### src/rtl/lcd_pkg.sv
// lcd_pkg: shared constants, state encoding and the nibble-to-ASCII helper
// used by the LCD hex formatter and its request FIFO.
//   ASCII_*     : character codes used when building hex digits
//   lcd_state_e : formatter FSM states (IDLE, EMIT)
//   REQ_W       : width of one queued request {field, value}
package lcd_pkg;

    localparam logic [7:0] ASCII_ZERO      = 8'h30;
    localparam logic [7:0] ASCII_ALPHA_OFS = 8'h37;
    localparam logic [7:0] ASCII_SPACE     = 8'h20;

    localparam int LCD_CELLS = 32;
    localparam int FIELD_W   = 3;
    localparam int VALUE_W   = 16;
    localparam int REQ_W     = FIELD_W + VALUE_W;

    typedef enum logic [0:0] {
        IDLE = 1'b0,
        EMIT = 1'b1
    } lcd_state_e;

    // 0-9 map onto '0'..'9'; 10-15 map onto 'A'..'F' (0x37 + 10 = 0x41).
    function automatic logic [7:0] nibble_to_ascii(input logic [3:0] nib);
        logic [7:0] ch;
        if (nib < 4'd10) begin
            ch = ASCII_ZERO + {4'd0, nib};
        end else begin
            ch = ASCII_ALPHA_OFS + {4'd0, nib};
        end
        return ch;
    endfunction

endpackage

### src/rtl/lcd_req_fifo.sv
// lcd_req_fifo: synchronous request FIFO for the LCD hex formatter.
// Pointers carry one extra wrap bit so full and empty are distinguished
// without a separate occupancy counter. DEPTH must be a power of two, >= 2.
//   clk, reset : clock, synchronous active-high reset (empties the FIFO)
//   push       : write push_data when not full (ignored when full)
//   pop        : advance the read pointer when not empty
//   pop_data   : current head entry (valid while empty is low)
//   full/empty : occupancy flags, purely from registered pointers
module lcd_req_fifo #(
    parameter int DEPTH = 4,
    parameter int WIDTH = 19
) (
    input  logic             clk,
    input  logic             reset,
    input  logic             push,
    input  logic [WIDTH-1:0] push_data,
    input  logic             pop,
    output logic [WIDTH-1:0] pop_data,
    output logic             full,
    output logic             empty
);

    localparam int AW = $clog2(DEPTH);
    localparam logic [AW:0] PTR_ONE = {{AW{1'b0}}, 1'b1};

    logic [AW:0]      wr_ptr_q, wr_ptr_d;
    logic [AW:0]      rd_ptr_q, rd_ptr_d;
    logic [WIDTH-1:0] mem_q [DEPTH];
    logic             do_push;
    logic             do_pop;

    // Same index with different wrap bits means the writer lapped the reader.
    assign empty    = (wr_ptr_q == rd_ptr_q);
    assign full     = (wr_ptr_q[AW] != rd_ptr_q[AW]) &&
                      (wr_ptr_q[AW-1:0] == rd_ptr_q[AW-1:0]);
    assign pop_data = mem_q[rd_ptr_q[AW-1:0]];

    assign do_push = push & ~full;
    assign do_pop  = pop & ~empty;

    always_comb begin
        wr_ptr_d = wr_ptr_q;
        rd_ptr_d = rd_ptr_q;
        if (do_push) begin
            wr_ptr_d = wr_ptr_q + PTR_ONE;
        end
        if (do_pop) begin
            rd_ptr_d = rd_ptr_q + PTR_ONE;
        end
    end

    always_ff @(posedge clk) begin
        if (reset) begin
            wr_ptr_q <= '0;
            rd_ptr_q <= '0;
        end else begin
            wr_ptr_q <= wr_ptr_d;
            rd_ptr_q <= rd_ptr_d;
        end
    end

    // Storage needs no reset: entries are only read between push and pop.
    always_ff @(posedge clk) begin
        if (!reset && do_push) begin
            mem_q[wr_ptr_q[AW-1:0]] <= push_data;
        end
    end

endmodule

### src/rtl/lcd_hex_formatter.sv
// lcd_hex_formatter: turns queued 16-bit values into four ASCII hex
// characters, written MSB digit first, one per clock, to the LCD
// controller character port.
//   clk, reset   : clock, synchronous active-high reset
//   req_valid    : request present        req_ready : FIFO can accept
//   req_field    : display field 0-7      req_value : value to show
//   writeEnable  : character write strobe
//   location     : {field, digit index}   data      : ASCII character
//   busy         : FIFO non-empty or a value is being emitted
//   dbg_state    : current FSM state (0 = IDLE, 1 = EMIT)
//
// Handshake: a request transfers on a rising edge where req_valid and
// req_ready are both high. req_ready depends only on registered FIFO
// fullness and reset, never on a same-cycle pop, and req_valid may be held
// high while req_ready is low without any effect.
module lcd_hex_formatter
    import lcd_pkg::*;
#(
    parameter int FIFO_DEPTH         = 4,
    parameter int LEADING_ZERO_BLANK = 0
) (
    input  logic        clk,
    input  logic        reset,
    input  logic        req_valid,
    output logic        req_ready,
    input  logic [2:0]  req_field,
    input  logic [15:0] req_value,
    output logic        writeEnable,
    output logic [4:0]  location,
    output logic [7:0]  data,
    output logic        busy,
    output logic        dbg_state
);

    localparam logic [0:0] STATE_IDLE = IDLE;
    localparam logic [0:0] STATE_EMIT = EMIT;

    logic [0:0]         state_q, state_d;
    logic [1:0]         digit_idx_q, digit_idx_d;
    logic [2:0]         cur_field_q, cur_field_d;
    logic [15:0]        cur_value_q, cur_value_d;

    logic               fifo_push;
    logic               fifo_pop;
    logic               fifo_full;
    logic               fifo_empty;
    logic [REQ_W-1:0]   fifo_head;

    logic               emitting;
    logic [3:0]         nibble;
    logic [3:0]         lead_zero;
    logic               blank;
    logic [7:0]         char_out;

    assign req_ready = ~fifo_full & ~reset;
    assign fifo_push = req_valid & req_ready;

    lcd_req_fifo #(
        .DEPTH (FIFO_DEPTH),
        .WIDTH (REQ_W)
    ) u_fifo (
        .clk       (clk),
        .reset     (reset),
        .push      (fifo_push),
        .push_data ({req_field, req_value}),
        .pop       (fifo_pop),
        .pop_data  (fifo_head),
        .full      (fifo_full),
        .empty     (fifo_empty)
    );

    // Next-request load happens both from IDLE and on the last digit of
    // EMIT, so back-to-back requests stream without a bubble.
    always_comb begin
        state_d     = state_q;
        digit_idx_d = digit_idx_q;
        cur_field_d = cur_field_q;
        cur_value_d = cur_value_q;
        fifo_pop    = 1'b0;
        case (state_q)
            STATE_IDLE: begin
                if (!fifo_empty) begin
                    fifo_pop    = 1'b1;
                    state_d     = STATE_EMIT;
                    digit_idx_d = 2'd0;
                    cur_field_d = fifo_head[REQ_W-1:VALUE_W];
                    cur_value_d = fifo_head[VALUE_W-1:0];
                end
            end
            STATE_EMIT: begin
                if (digit_idx_q == 2'd3) begin
                    digit_idx_d = 2'd0;
                    if (!fifo_empty) begin
                        fifo_pop    = 1'b1;
                        cur_field_d = fifo_head[REQ_W-1:VALUE_W];
                        cur_value_d = fifo_head[VALUE_W-1:0];
                    end else begin
                        state_d = STATE_IDLE;
                    end
                end else begin
                    digit_idx_d = digit_idx_q + 2'd1;
                end
            end
            default: begin
                state_d     = STATE_IDLE;
                digit_idx_d = 2'd0;
            end
        endcase
    end

    always_ff @(posedge clk) begin
        if (reset) begin
            state_q     <= STATE_IDLE;
            digit_idx_q <= 2'd0;
            cur_field_q <= 3'd0;
            cur_value_q <= 16'd0;
        end else begin
            state_q     <= state_d;
            digit_idx_q <= digit_idx_d;
            cur_field_q <= cur_field_d;
            cur_value_q <= cur_value_d;
        end
    end

    always_comb begin
        nibble = 4'd0;
        case (digit_idx_q)
            2'd0:    nibble = cur_value_q[15:12];
            2'd1:    nibble = cur_value_q[11:8];
            2'd2:    nibble = cur_value_q[7:4];
            default: nibble = cur_value_q[3:0];
        endcase
    end

    // lead_zero[i]: every nibble from digit 0 through digit i is zero.
    // Bit 3 is tied low so the final digit is always converted.
    assign lead_zero[0] = (cur_value_q[15:12] == 4'd0);
    assign lead_zero[1] = lead_zero[0] & (cur_value_q[11:8] == 4'd0);
    assign lead_zero[2] = lead_zero[1] & (cur_value_q[7:4] == 4'd0);
    assign lead_zero[3] = 1'b0;

    assign blank    = (LEADING_ZERO_BLANK != 0) && lead_zero[digit_idx_q];
    assign char_out = blank ? ASCII_SPACE : nibble_to_ascii(nibble);

    assign emitting    = (state_q == STATE_EMIT);
    assign writeEnable = emitting;
    assign location    = emitting ? {cur_field_q, digit_idx_q} : 5'd0;
    assign data        = emitting ? char_out : 8'd0;
    assign busy        = ~fifo_empty | emitting;
    assign dbg_state   = state_q;

endmodule

### config.mk
export PLATFORM = ihp-sg13g2
export DESIGN_NAME = lcd_hex_formatter
export DESIGN_NICKNAME = d
export VERILOG_FILES = /design/src/rtl/lcd_pkg.sv /design/src/rtl/lcd_req_fifo.sv /design/src/rtl/lcd_hex_formatter.sv
export SDC_FILE = /design/constraint.sdc
export NUM_CORES = 1
export LEC_CHECK = 0
export ABC_AREA = 0
export BUFFER_PORTS_ARGS = -buffer_cell sg13g2_buf_2
export CAP_MARGIN = 10
export CORE_UTILIZATION = 40
export CTS_CLUSTER_DIAMETER = 150
export DETAILED_ROUTE_END_ITERATION = 8
export MAX_ROUTING_LAYER = Metal4
export PLACE_DENSITY = 0.71
export SLEW_MARGIN = 25
export SYNTH_ARGS = -nofsm -noshare
export SYNTH_HDL_FRONTEND = slang
export SYNTH_SLANG_ARGS = --single-unit
### constraint.sdc
create_clock -name clk -period 1.11 [get_ports clk]
set_input_delay 0.111 -clock clk [delete_from_list [all_inputs] [get_ports clk]]
set_output_delay 0.111 -clock clk [all_outputs]
set_load 0.05 [all_outputs]
======== After elaboration in Yosys (flattened, before gate mapping) ========
Memory sizes are Yosys's and may differ from the RTL's. A register that Yosys moved wholly into a read port is not among the register bits.
Index checks and enable logic that the tools add are counted.
cells by class
  $mul .................................... 0
  reduce and logical (&&, ||, !) cells .... 4
  shifts and indexed selects .............. 0
  div/mod/pow operators ................... 0
  add/sub/neg operators ................... 5
  order comparisons ....................... 1
  multiplexer cells ....................... 22
  equal/unequal tests ..................... 8
  bitwise operators ....................... 9
operators by type and width
  cell                                                              number
  16-bit 2-to-1 mux                                                 2
  16-bit case mux with 2 select lines                               1
  6-bit by 4-bit adder with 7-bit output (first input constant)     2
  4-bit case mux with 3 select lines                                1
  2-bit 2-to-1 mux                                                  4
  8-bit 2-to-1 mux                                                  1
  7-bit 2-to-1 mux                                                  1
  3-bit by 1-bit adder with 3-bit output (second input constant)    2
  3-bit 2-to-1 mux                                                  2
  3-bit case mux with 2 select lines                                1
  1-bit 2-to-1 mux                                                  5
  5-bit 2-to-1 mux                                                  1
  1-bit AND                                                         4
  2-bit == test (second input constant)                             2
  4-bit < comparator (second input constant)                        1
  1-bit NOT                                                         4
  1-bit case mux with 2 select lines                                2
  2-bit case mux with 2 select lines                                1
  3-bit == test                                                     1
  2-bit by 1-bit adder with 2-bit output (second input constant)    1
  2-bit by 1-bit == test with 1-bit output (second input constant)  1
  2-bit == test                                                     1
  1-bit logical AND                                                 2
  2-bit zero test                                                   1
  other kinds (5)                                                   5
storage, ports and cells
  word-level logic and storage cells ...... 56
  memory bits (writable) .................. 76
  latch bits .............................. 0
  input port bits ......................... 22
  register bits ........................... 28
  bits in read-only memories .............. 0
  memories kept ........................... 1
memories
  name          words  width  rd ports  clocked after Yosys merged registers in  wr ports  line                RTL
  u_fifo.mem_q  4      19     1         1                                        1         lcd_req_fifo.sv:28  logic [WIDTH-1:0] mem_q [DEPTH];

======== Longest topological paths before layout ========
Gate-level depths: netlist (run 1).
  word-level depth ........................ 9
  gate-level depth with buffers ........... 8

======== Cells and area by module ========
A second synthesis (run 1) with hierarchy kept.
unflattened totals
  cell total of the unflattened synthesis .. 370
  area, all modules ....................... 9211.6 µm²
modules (own cells, without submodules)
  module             instances  area each (µm²)  sequential area each (µm²)  cells each
  lcd_req_fifo       1          7061.6           4115.1                      239
  lcd_hex_formatter  1          2150.1           1077.8                      131

======== Least setup slack after synthesis (run 1) ========
OpenSTA, ideal clock, no wires.
  path kind ............................... reg-to-output
  start point ............................. register digit_idx_q[0]
  end point ............................... output port data[5]
  setup slack ............................. -0.225 ns
  required time ........................... 0.999 ns
  cell stages (with the launch flop) ...... 6
  arrival ................................. 1.224 ns
  buffers on the path ..................... 2
  cell sequence ........................... dfrbpq_1 buf_2 mux4_1 o21ai_1 and2_1 buf_1
on the way
  word-level cells in the longest chain between the ends .. 5
  elaborated cells between the ends (all ways) .. 9
  classes of those cells .................. add/sub: 2; order compare: 1; eq/ne: 2; mux: 3; reduce/logical: 1
RTL lines
  element                                                               line                      RTL
  from (decl)                                                           lcd_hex_formatter.sv:39   logic [1:0] digit_idx_q, digit_idx_d;
  from (signal assigned)                                                lcd_hex_formatter.sv:119  digit_idx_q <= digit_idx_d;
  2-bit == test, or another cell as far along                           lcd_hex_formatter.sv:127  case (digit_idx_q)
  4-bit case mux with 3 select lines *                                  lcd_hex_formatter.sv:127
  6-bit by 4-bit adder with 7-bit output, or another cell as far along  lcd_pkg.sv:28             ch = ASCII_ALPHA_OFS + {4'd0, nib};
  7-bit 2-to-1 mux *                                                    lcd_pkg.sv:25             if (nib < 4'd10) begin
  8-bit 2-to-1 mux *                                                    lcd_hex_formatter.sv:148  assign data = emitting ? char_out : 8'd0;
  to (decl)                                                             lcd_hex_formatter.sv:30   output logic [7:0] data,
Mark *: on every way between the ends. The rest lies on a longest branch, timed or not.

======== Worst setup path in the final report (run 1) ========
  start point ............................. register digit_idx_q[0]
  end point ............................... output port data[0]
The elaborated chain is that of the path after synthesis.

==> metrics.txt, run 1 <==
io pins=39; Netlist cell types=31; Tot GR Track Use=8.75%; gr busiest metal=Metal2; final global-route overflow total=0; final WL=between 15 and 20 mm; critical path arrival=about 1.3 ns; DRT iter0 DRCs=around 150; Sw Share=22.3%; starting density of the core=41.3%; design area=12300 sq um; # diodes=0; TritonCTS Buffers=17; most frequent cells in the layout=tiehi (106), dfrbpq_1 (99), mux2_1 (79); die area=34800 sq um; Vias per Instance=5.63; status=finished, violations left; crit path time final=1.37 ns; nets=between 600 and 700; Clock Sinks=106; Final Skew=between 0.01 and 0.015 ns; IO buf count=37; Root Driver=buf_8; largest net degree at the start of global routing=17; Slew @ Worst Pin=0.207 ns; post-synthesis register bit count=106; Synth Area per Inst=24.9 sq um; register area share after synthesis=56.4%; Area growth, synth to finish=33.2%; Post-DRT Antenna Nets=0; Final Core Density=55.0%; Core Rows=39; Mapped Cells=369; Cell Int Power=between 10 and 15 mW; First-pass DRT Iterations=4; RePlAce Congestion=roughly 0.56; synthesized cell area=9200 sq um; Max Fclk=730 MHz; global-route wire length before repair=24.7 mm; placed instance area=10700 sq um; Slew Viols, Final=0; die width=187 um; CTS clk-pin slew, worst paths=roughly 0.030 ns; Max Buffers Root-to-Sink=2; CTS tree=built; # setup viols final=51; share of layout cells above drive strength 1=a little over a fifth; Worst-Skew Late Latency=around 0.3 ns; final-report hold violation count=0; CP Data Required Time=1.00 ns; via count=3302; initial antenna violation count=0; Seq pwr share=49.0%; pre-CTS setup slack=-0.0858 ns; Die H=187 um; Leak=735 nW; fin worst setup slack=-0.260 ns; drt drc=0; clock network power share=between 20% and 30%; hpwl dp=11.8 mm; WL/cell=~27 um; pwr dens=1180 nW/um^2; MaxCap Viol Count=0; # Taps=0; CP Max Fanout=4; Gate power share=28.5%; maximum VDD drop=27.2 mV; RSZ-0062 raised after global routing=true; Final Total Pwr=14.5 mW; most common cell after layout, fill and taps aside=tiehi; CP startpoint kind=flip-flop; NetSw=3.23 mW; Setup crit end kind=primary output; max-fanout violation count=1; violated checks=fanout limit, setup timing; Metal2 global-route usage=16.5%; Hold Path Class=input pin to flip-flop; warnings from Yosys=1; Metal4 Track Usage GR=0%; slew margin rel.=91.7%; grt Metal3 use=9.53%; final worst-path cycle share=123%; setup TNS=-2.47 ns; vias in the first global route=3685; Setup CP Type=flip-flop to primary output; area of the core=22300 sq um; # H-tree levels=4
worst max-delay path: stages (launching register included):
cell and delay (ns):
dfrbpq_2 0.23, mux4_1 0.26, o21ai_1 0.13, xnor2_1 0.12
and2_2 0.13, buf_8 0.09
Yosys cell counts (all sizes together):
cell	number	area [sq um]
mux2	79	1430
nand2	4	29.0
mux4	23	876
and3	3	38.1
nor2b	4	36.3
nor4	2	43.5
or4	1	14.5
or3	1	14.5
a21oi	27	245
xnor2	4	58.1
nand3	22	200
buf	35	490
o21ai	22	200
and2	7	63.5
nor3	4	43.5
xor2	1	14.5
dfrbpq	106	5190
tiehi	1	7.26
nand4	1	10.9
nand2b	4	41.7
a21o	2	25.4
inv	4	21.8
tielo	1	7.26
nor2	8	58.1
nand3b	3	38.1
what timing repair did:
action / CTS / global route
setup buffers: 11 / 9
hold endpoints to repair: 0 / 14
resized for setup: 47 / 29
endpoints found under the setup margin: 103 / 105
hold buffers: 0 / 7
pin swaps: 9 / 11
path summary, 6_finish.rpt:
check	startpoint	cells after the start	slack, ns	end
min	req_value[1]	2	0.03	u_fifo.mem_q[2][1]
max reg2reg	u_fifo.wr_ptr_q[0]	6	-0.04	u_fifo.mem_q[1][17]
max	digit_idx_q[0]	5	-0.26	data[0]
min reg2reg	cur_field_q[0]	2	0.31	cur_field_q[0]
final cells by class:
type | instances | area [sq um]
Clock buffer | 17 | 749
Clock inverter | 6 | 32.7
Fill cell | 1140 | 10000
Inverter | 4 | 21.8
Multi-Input combinational cell | 222 | 3530
Sequential cell | 106 | 5210
Tie cell | 107 | 777
Timing Repair Buffer | 124 | 1950
registers in the layout, indices dropped and copies added (netlist names), named ones only:
register	flops
cur_value_q	16
cur_field_q	3
u_fifo.mem_q	76
digit_idx_q	2
u_fifo.rd_ptr_q	3
u_fifo.wr_ptr_q	3
dbg_state	1
stage by stage:
stage | hold slack (ns) | instances
final | 0.0257 | 586
after floorplan | 0.240 | 474
after global placement | 0.298 | 540
after global routing | 0.000396 | 586
after CTS | 0.00187 | 572
after detailed placement | 0.306 | 540
logic make-up after synthesis:
| group | share of synthesized area [%] |
|---|---|
| multiplexers | 25.1 |
| AO/OA/AOI/OAI | 5.11 |
| other | 0.158 |
| flip-flops | 56.4 |
| AND/OR/NAND/NOR | 6.86 |
| buffers and inverters | 5.56 |
| XOR/XNOR | 0.789 |
power groups by stage:
stage	Clock, mW	Sequential (mW)	Combinational (mW)
CTS	3.32	7.11	3.73
finish	3.27	7.11	4.13
global placement	0	7.11	3.39
global route	3.46	7.20	4.43
floorplan	0	6.99	2.55
detailed placement	0	7.15	3.46
per-layer routing:
| layer | share of wire [%] | wire length, um | up-vias |
|---|---|---|---|
| Metal5 | 0 | 0 | - |
| Metal1 | - | - | 1784 |
| Metal3 | 42 | 6630 | 25 |
| Metal4 | 0.49 | 76 | 0 |
| Metal2 | 57 | 8900 | 1493 |
Note: power is estimated with default switching activity, not from simulation.
==> run 2, diff against run 1 <==
--- a/config.mk
+++ b/config.mk
@@ -11,8 +11,9 @@
 export CORE_UTILIZATION = 40
 export CTS_CLUSTER_DIAMETER = 150
 export DETAILED_ROUTE_END_ITERATION = 8
-export MAX_ROUTING_LAYER = Metal4
+export GPL_ROUTABILITY_DRIVEN = 0
 export PLACE_DENSITY = 0.71
+export SKIP_LAST_GASP = 1
 export SLEW_MARGIN = 25
 export SYNTH_ARGS = -nofsm -noshare
 export SYNTH_HDL_FRONTEND = slang
==> run 2 against run 1 <==
Against the previous run:
- the flow still finishes with violations (fanout limit, setup timing)
- non-clock buffer count rose by 2
- largest cell class unchanged
- clock skew fell by 0.0024 ns
- die area did not move
- global-route usage fell by 2.4 points
- wire length rose by 0.26%
- fmax fell by 0.58%
- register-to-register slack got worse by 0.02 ns
- critical endpoint unchanged
- worst hold slack got worse by 0.00091 ns
- combinational power barely moved
==> metrics.txt, run 2 (synthesis gave the netlist of run 1 again) <==
status=finished, violations left; violated checks=fanout limit, setup timing; Area growth, synth to finish=33.4%; Gate power share=28.4% (about the same); Slew @ Worst Pin=0.209 ns (+0.00160 ns); First-pass DRT Iterations=4 (unchanged); most common cell after layout, fill and taps aside=tiehi; # diodes=0 (unchanged); Setup CP Type=flip-flop to primary output; global-route wire length before repair=24.6 mm (-0.32%); Multi-input gate area=3530 sq um (unchanged); TritonCTS Buffers=17 (unchanged); CP Data Required Time=1.00 ns (about the same); initial antenna violation count=0 (unchanged); via count=3304 (+0.061%); clock network power share=22.6% (about the same); CTS tree=built; share of layout cells above drive strength 1=21.3% (-0.41 points); final WL=15.6 mm (+0.26%); Largest register FFs=76 (unchanged); CTS clk-pin slew, worst paths=0.03 ns (about the same); # Taps=0 (unchanged); starting density of the core=41.3% (unchanged); Cell Int Power=11.3 mW (about the same); FILL cells=1137 (-0.26%); HP Start=req_value[1]; vias in the first global route=3675 (-0.27%); NetSw=3.23 mW (-0.21%); critical path arrival=1.27 ns (about the same); nets=606 (+0.33%); Vias per Instance=5.62 (-0.28%); Die H=187 um (unchanged); final global-route overflow total=0 (unchanged); maximum VDD drop=27.1 mV (-0.37%); Setup crit end kind=primary output; # H-tree levels=4 (unchanged); hpwl dp=11.8 mm (unchanged); crit path time final=1.38 ns (+0.00803 ns); setup TNS=-2.90 ns (-0.429 ns); Crit-path slowest cell=mux4_1; max-fanout violation count=1 (unchanged); dpl cells=540 (unchanged); CP Launch Point=digit_idx_q[0]; Core Rows=39 (unchanged); Root Driver=buf_8; Post-DRT Antenna Nets=0 (unchanged); area of the core=22300 sq um (unchanged); IO buf count=37 (unchanged); die width=187 um (unchanged); fin worst setup slack=-0.268 ns (-0.00803 ns); Non-Filler Instances=588 (+0.34%); Sequential Area=5210 sq um (unchanged); Final Skew=0.00799 ns (-0.00239 ns); final worst-path cycle share=124% (+0.72 points); largest net degree at the start of global routing=17 (unchanged); Max Fclk=726 MHz (-0.58%); Critical R2R Launch=u_fifo.wr_ptr_q[0]; CP peak stage delay=0.26 ns (about the same); Slew Viols, Final=0 (unchanged); Leak=735 nW (about the same); Tot GR Track Use=6.33% (-2.4 points); MaxCap Viol Count=0 (unchanged); pwr dens=1180 nW/um^2 (-0.24%); # setup viols final=50 (-2.0%); Max Buffers Root-to-Sink=2 (unchanged); drt drc=0 (unchanged); slew margin rel.=91.7% (about the same); DRT iter0 DRCs=161 (+5.2%); Clock Sinks=106 (unchanged); io pins=39 (unchanged); Sw Share=22.3% (-0.029 points); Cell Chain, Critical Path=mux4_1 -> o21ai_1 -> xnor2_1 -> and2_2 -> buf_8; Hold Path Class=input pin to flip-flop; WL/cell=26.6 um (about the same); die area=34800 sq um (unchanged); most frequent cells in the layout=tiehi (106), dfrbpq_1 (99), mux2_1 (79); CP Max Fanout=4 (unchanged); CP startpoint kind=flip-flop; Worst-Skew Late Latency=0.30 ns (about the same); Seq pwr share=49.0% (about the same); RSZ-0062 raised after global routing=true; final-report hold violation count=0 (unchanged)
## run 2: path summary, 6_finish.rpt
kind	to	slack, ns	cells after the start
max	data[0]	-0.27	5
min	u_fifo.mem_q[2][1]	0.02	2
max reg2reg	u_fifo.mem_q[2][3]	-0.06	7
min reg2reg	cur_field_q[1]	0.31	2
## run 2: what timing repair did
item,CTS,global route
gates resized for setup,45,28
cloned,0,0
endpoints found under the hold margin,0,12
hold buffers,0,7
pin swaps,8,7
setup buffers,11,11
setup endpoints to repair,103,107
## run 2: metrics by stage
stage | hold WS (ns) | power, mW | instance area (sq um) | utilization [%] | setup WS [ns]
after floorplan | 0.240 | 9.54 | 10000 | - | -0.0885
after global placement | 0.298 | 10.5 | 10700 | 47.9 | -0.0456
after detailed placement | 0.306 | 10.6 | 10700 | 47.9 | -0.0858
after CTS | 0.00187 | 14.2 | 11900 | 53.4 | -0.271
after global routing | 0.00105 | 15.1 | 12300 | 55.1 | -0.349
final | 0.0248 | 14.5 | 12300 | 55.1 | -0.268
## run 2: power groups by stage
stage               logic, mW  clock network [mW]  registers (mW)
detailed placement       3.46                   0            7.15
CTS                      3.72                3.32            7.11
global route             4.43                3.46            7.20
finish                   4.12                3.27            7.10
floorplan                2.55                   0            6.99
global placement         3.39                   0            7.11
## run 2: area by class of cell
type                    instances  area share, %
clock buffers                  17           6.10
clock inverters                 6          0.266
inverters                       4          0.177
multi-input cells             222           28.7
flip-flops and latches        106           42.4
tie cells                     107           6.32
repair buffers                126           16.0
## run 2: per-layer routing
metal	vias up	share of wire, %	routed length, um	GRT usage, %
Metal1	1792	-	-	-
Metal2	1476	57	8840	16.5
Metal3	36	42	6600	9.52
Metal4	0	1.3	197	0
Metal5	-	0	0	0
## run 2: critical path: cells and delay by family, from the launching register on
| kind | cells | cell delay, ns |
|---|---|---|
| compound gates | 1 | 0.13 |
| xor+xnor | 1 | 0.12 |
| buf+inv | 1 | 0.09 |
| flops | 1 | 0.23 |
| mux | 1 | 0.26 |
| simple gates | 1 | 0.13 |
==> run 3, diff against run 2 <==
--- a/config.mk
+++ b/config.mk
@@ -9,6 +9,7 @@
 export BUFFER_PORTS_ARGS = -buffer_cell sg13g2_buf_2
 export CAP_MARGIN = 10
 export CORE_UTILIZATION = 40
+export CTS_BUF_LIST = sg13g2_buf_8
 export CTS_CLUSTER_DIAMETER = 150
 export DETAILED_ROUTE_END_ITERATION = 8
 export GPL_ROUTABILITY_DRIVEN = 0
==> run 3 against run 2 <==
Against the previous run:
- the flow still finishes with violations (fanout limit, setup timing)
- via count fell by 2.7%
- non-clock buffer count down 17
- clock power down 38%
- die area stayed put
- power fell by 11%
- wire length is 3.1% lower
- count of clock-buffer cells in the layout unchanged
- first-iteration DRC count shrank 25%
- combinational power fell by 7.8%
- flip-flop and latch count stayed put
- worst hold slack better by 0.066 ns
- clock skew down 0.0018 ns
==> metrics.txt, run 3 (synthesis gave the netlist of run 1 again) <==
Post-DRT Antenna Nets=0 (unchanged); final-report hold violation count=0 (unchanged); # diodes=0 (unchanged); Slew @ Worst Pin=0.212 ns (+0.00277 ns); final global-route overflow total=0 (unchanged); largest net degree at the start of global routing=17 (unchanged); DRT iter0 DRCs=120 (-25%); Worst-Skew Late Latency=0.23 ns (-0.07 ns); most common cell after layout, fill and taps aside=tiehi; CP peak stage delay=0.26 ns (about the same); FILL cells=1184 (+4.1%); die width=187 um (unchanged); Multi-input gate area=3530 sq um (unchanged); Final Total Pwr=12.9 mW (-11%); Sequential Area=5210 sq um (unchanged); Tot GR Track Use=6.18% (-0.15 points); # setup viols final=37 (-26%); Metal3 wire len=6.51 mm (-1.3%); First-pass DRT Iterations=4 (unchanged); final hold slack=0.0905 ns (+0.0657 ns); drt drc=0 (unchanged); final WL=15.1 mm (-3.1%); pwr dens=1110 nW/um^2 (-6.0%); Gate power share=29.4% (+1.0 points); Metal4 Wirelength=101 um (-49%); Crit-path slowest cell=mux4_1; MaxCap Viol Count=0 (unchanged); Setup crit end kind=primary output; Clock Sinks=106 (unchanged); vias in the first global route=3652 (-0.63%); fin worst setup slack=-0.193 ns (+0.0747 ns); CP Data Required Time=1.00 ns (about the same); CP startpoint kind=flip-flop; Seq pwr share=54.9% (+5.9 points); Max Buffers Root-to-Sink=2 (unchanged); via count=3216 (-2.7%); CTS hold repair buffers=0 (unchanged); Non-Filler Instances=571 (-2.9%); Core Rows=39 (unchanged); Area growth, synth to finish=26.6%; CTS clk-pin slew, worst paths=0.03 ns (about the same); Final Skew=0.00616 ns (-0.00184 ns); crit path time final=1.30 ns (-0.0747 ns); dpl cells=540 (unchanged); clock network power share=15.8% (-6.8 points); global-route wire length before repair=24.3 mm (-1.4%); most frequent cells in the layout=tiehi (106), dfrbpq_1 (99), mux2_1 (79); final worst-path cycle share=117% (-6.7 points); initial antenna violation count=0 (unchanged); Cell Int Power=9.97 mW (-12%); Sw Share=22.9% (+0.64 points); area of the core=22300 sq um (unchanged); io pins=39 (unchanged); NetSw=2.96 mW (-8.3%); violated checks=fanout limit, setup timing; Metal2 WL=8.54 mm (-3.5%); Slew Viols, Final=0 (unchanged); # H-tree levels=4 (unchanged); status=finished, violations left; IO buf count=37 (unchanged); slew margin rel.=91.6% (-0.11 points); # Taps=0 (unchanged); Cell Chain, Critical Path=mux4_1 -> o21ai_1 -> xnor2_1 -> and2_2 -> buf_8; Leak=758 nW (+3.1%); nets=589 (-2.8%); Largest register FFs=76 (unchanged); RSZ-0062 raised after global routing=true; max-fanout violation count=1 (unchanged); Hold Path Class=input pin to flip-flop; Root Driver=buf_8; maximum VDD drop=13.8 mV (-49%); starting density of the core=41.3% (unchanged); hpwl dp=11.8 mm (unchanged); WL/cell=26.5 um (-0.26%); Die H=187 um (unchanged); Setup CP Type=flip-flop to primary output; setup TNS=-1.62 ns (+1.28 ns); CTS tree=built; CP Max Fanout=4 (unchanged); critical path arrival=1.19 ns (-0.08 ns); share of layout cells above drive strength 1=21.2% (-0.068 points); die area=34800 sq um (unchanged); Max Fclk=767 MHz (+5.7%); Vias per Instance=5.63 (+0.23%); TritonCTS Buffers=17 (unchanged); pre-CTS setup slack=-0.0858 ns (unchanged)
-- run 3: changes by cell type in the layout (fill, tap and decap cells not counted), sizes merged --
cell	delta
buf	-10
dlygate4sd3	-7
-- run 3: final cells by class --
cell class              instances  share of cell area, %
clock inverters                 6                  0.280
clock buffers                  17                   3.44
repair buffers                109                   14.5
tie cells                     107                   6.66
multi-input cells             222                   30.3
inverters                       4                  0.187
flip-flops and latches        106                   44.7
-- run 3: path summary, 6_finish.rpt --
kind                      start             endpoint  slack (ns)  cells past startpoint
max reg2reg  u_fifo.wr_ptr_q[0]  u_fifo.mem_q[1][17]       -0.03                      6
min               req_value[13]  u_fifo.mem_q[1][13]        0.09                      2
min reg2reg      cur_field_q[2]       cur_field_q[2]        0.31                      2
max              digit_idx_q[0]              data[0]       -0.19                      5
-- run 3: what timing repair did --
action / in CTS / in global routing
setup buffers: 8 / 1
setup endpoints to repair: 100 / 107
pin swaps: 7 / 6
resized for setup: 39 / 25
-- run 3: metrics by stage --
step / util [%] / area [sq um]
CTS: 51.6 / 11500
global placement: 47.9 / 10700
finish: 52.3 / 11700
detailed placement: 47.9 / 10700
floorplan: - / 10000
global route: 52.3 / 11700
-- run 3: worst max-delay path, delay by kind of cell, from the launching register on --
kind | cells | cell delay, ns
muxes | 1 | 0.26
xor gates and xnor gates | 1 | 0.12
DFF | 1 | 0.23
and+or+nand+nor | 1 | 0.13
buffers and inverters | 1 | 0.09
AOI/OAI and AO/OA | 1 | 0.12
-- run 3: power groups by stage --
stage / clock network [mW] / logic [mW] / registers, mW
6_report: 2.04 / 3.80 / 7.10
3_3_place_gp: 0 / 3.39 / 7.11
3_5_place_dp: 0 / 3.46 / 7.15
2_1_floorplan: 0 / 2.55 / 6.99
4_1_cts: 2.09 / 3.70 / 7.10
5_1_grt: 2.21 / 4.10 / 7.19
-- run 3: routing by layer --
layer | vias to the layer above | track usage (%) | share of wire, %
Metal1 | 1750 | - | -
Metal3 | 26 | 9.54 | 43
Metal4 | 0 | 0 | 0.67
Metal5 | - | 0 | 0
Metal2 | 1440 | 15.8 | 56
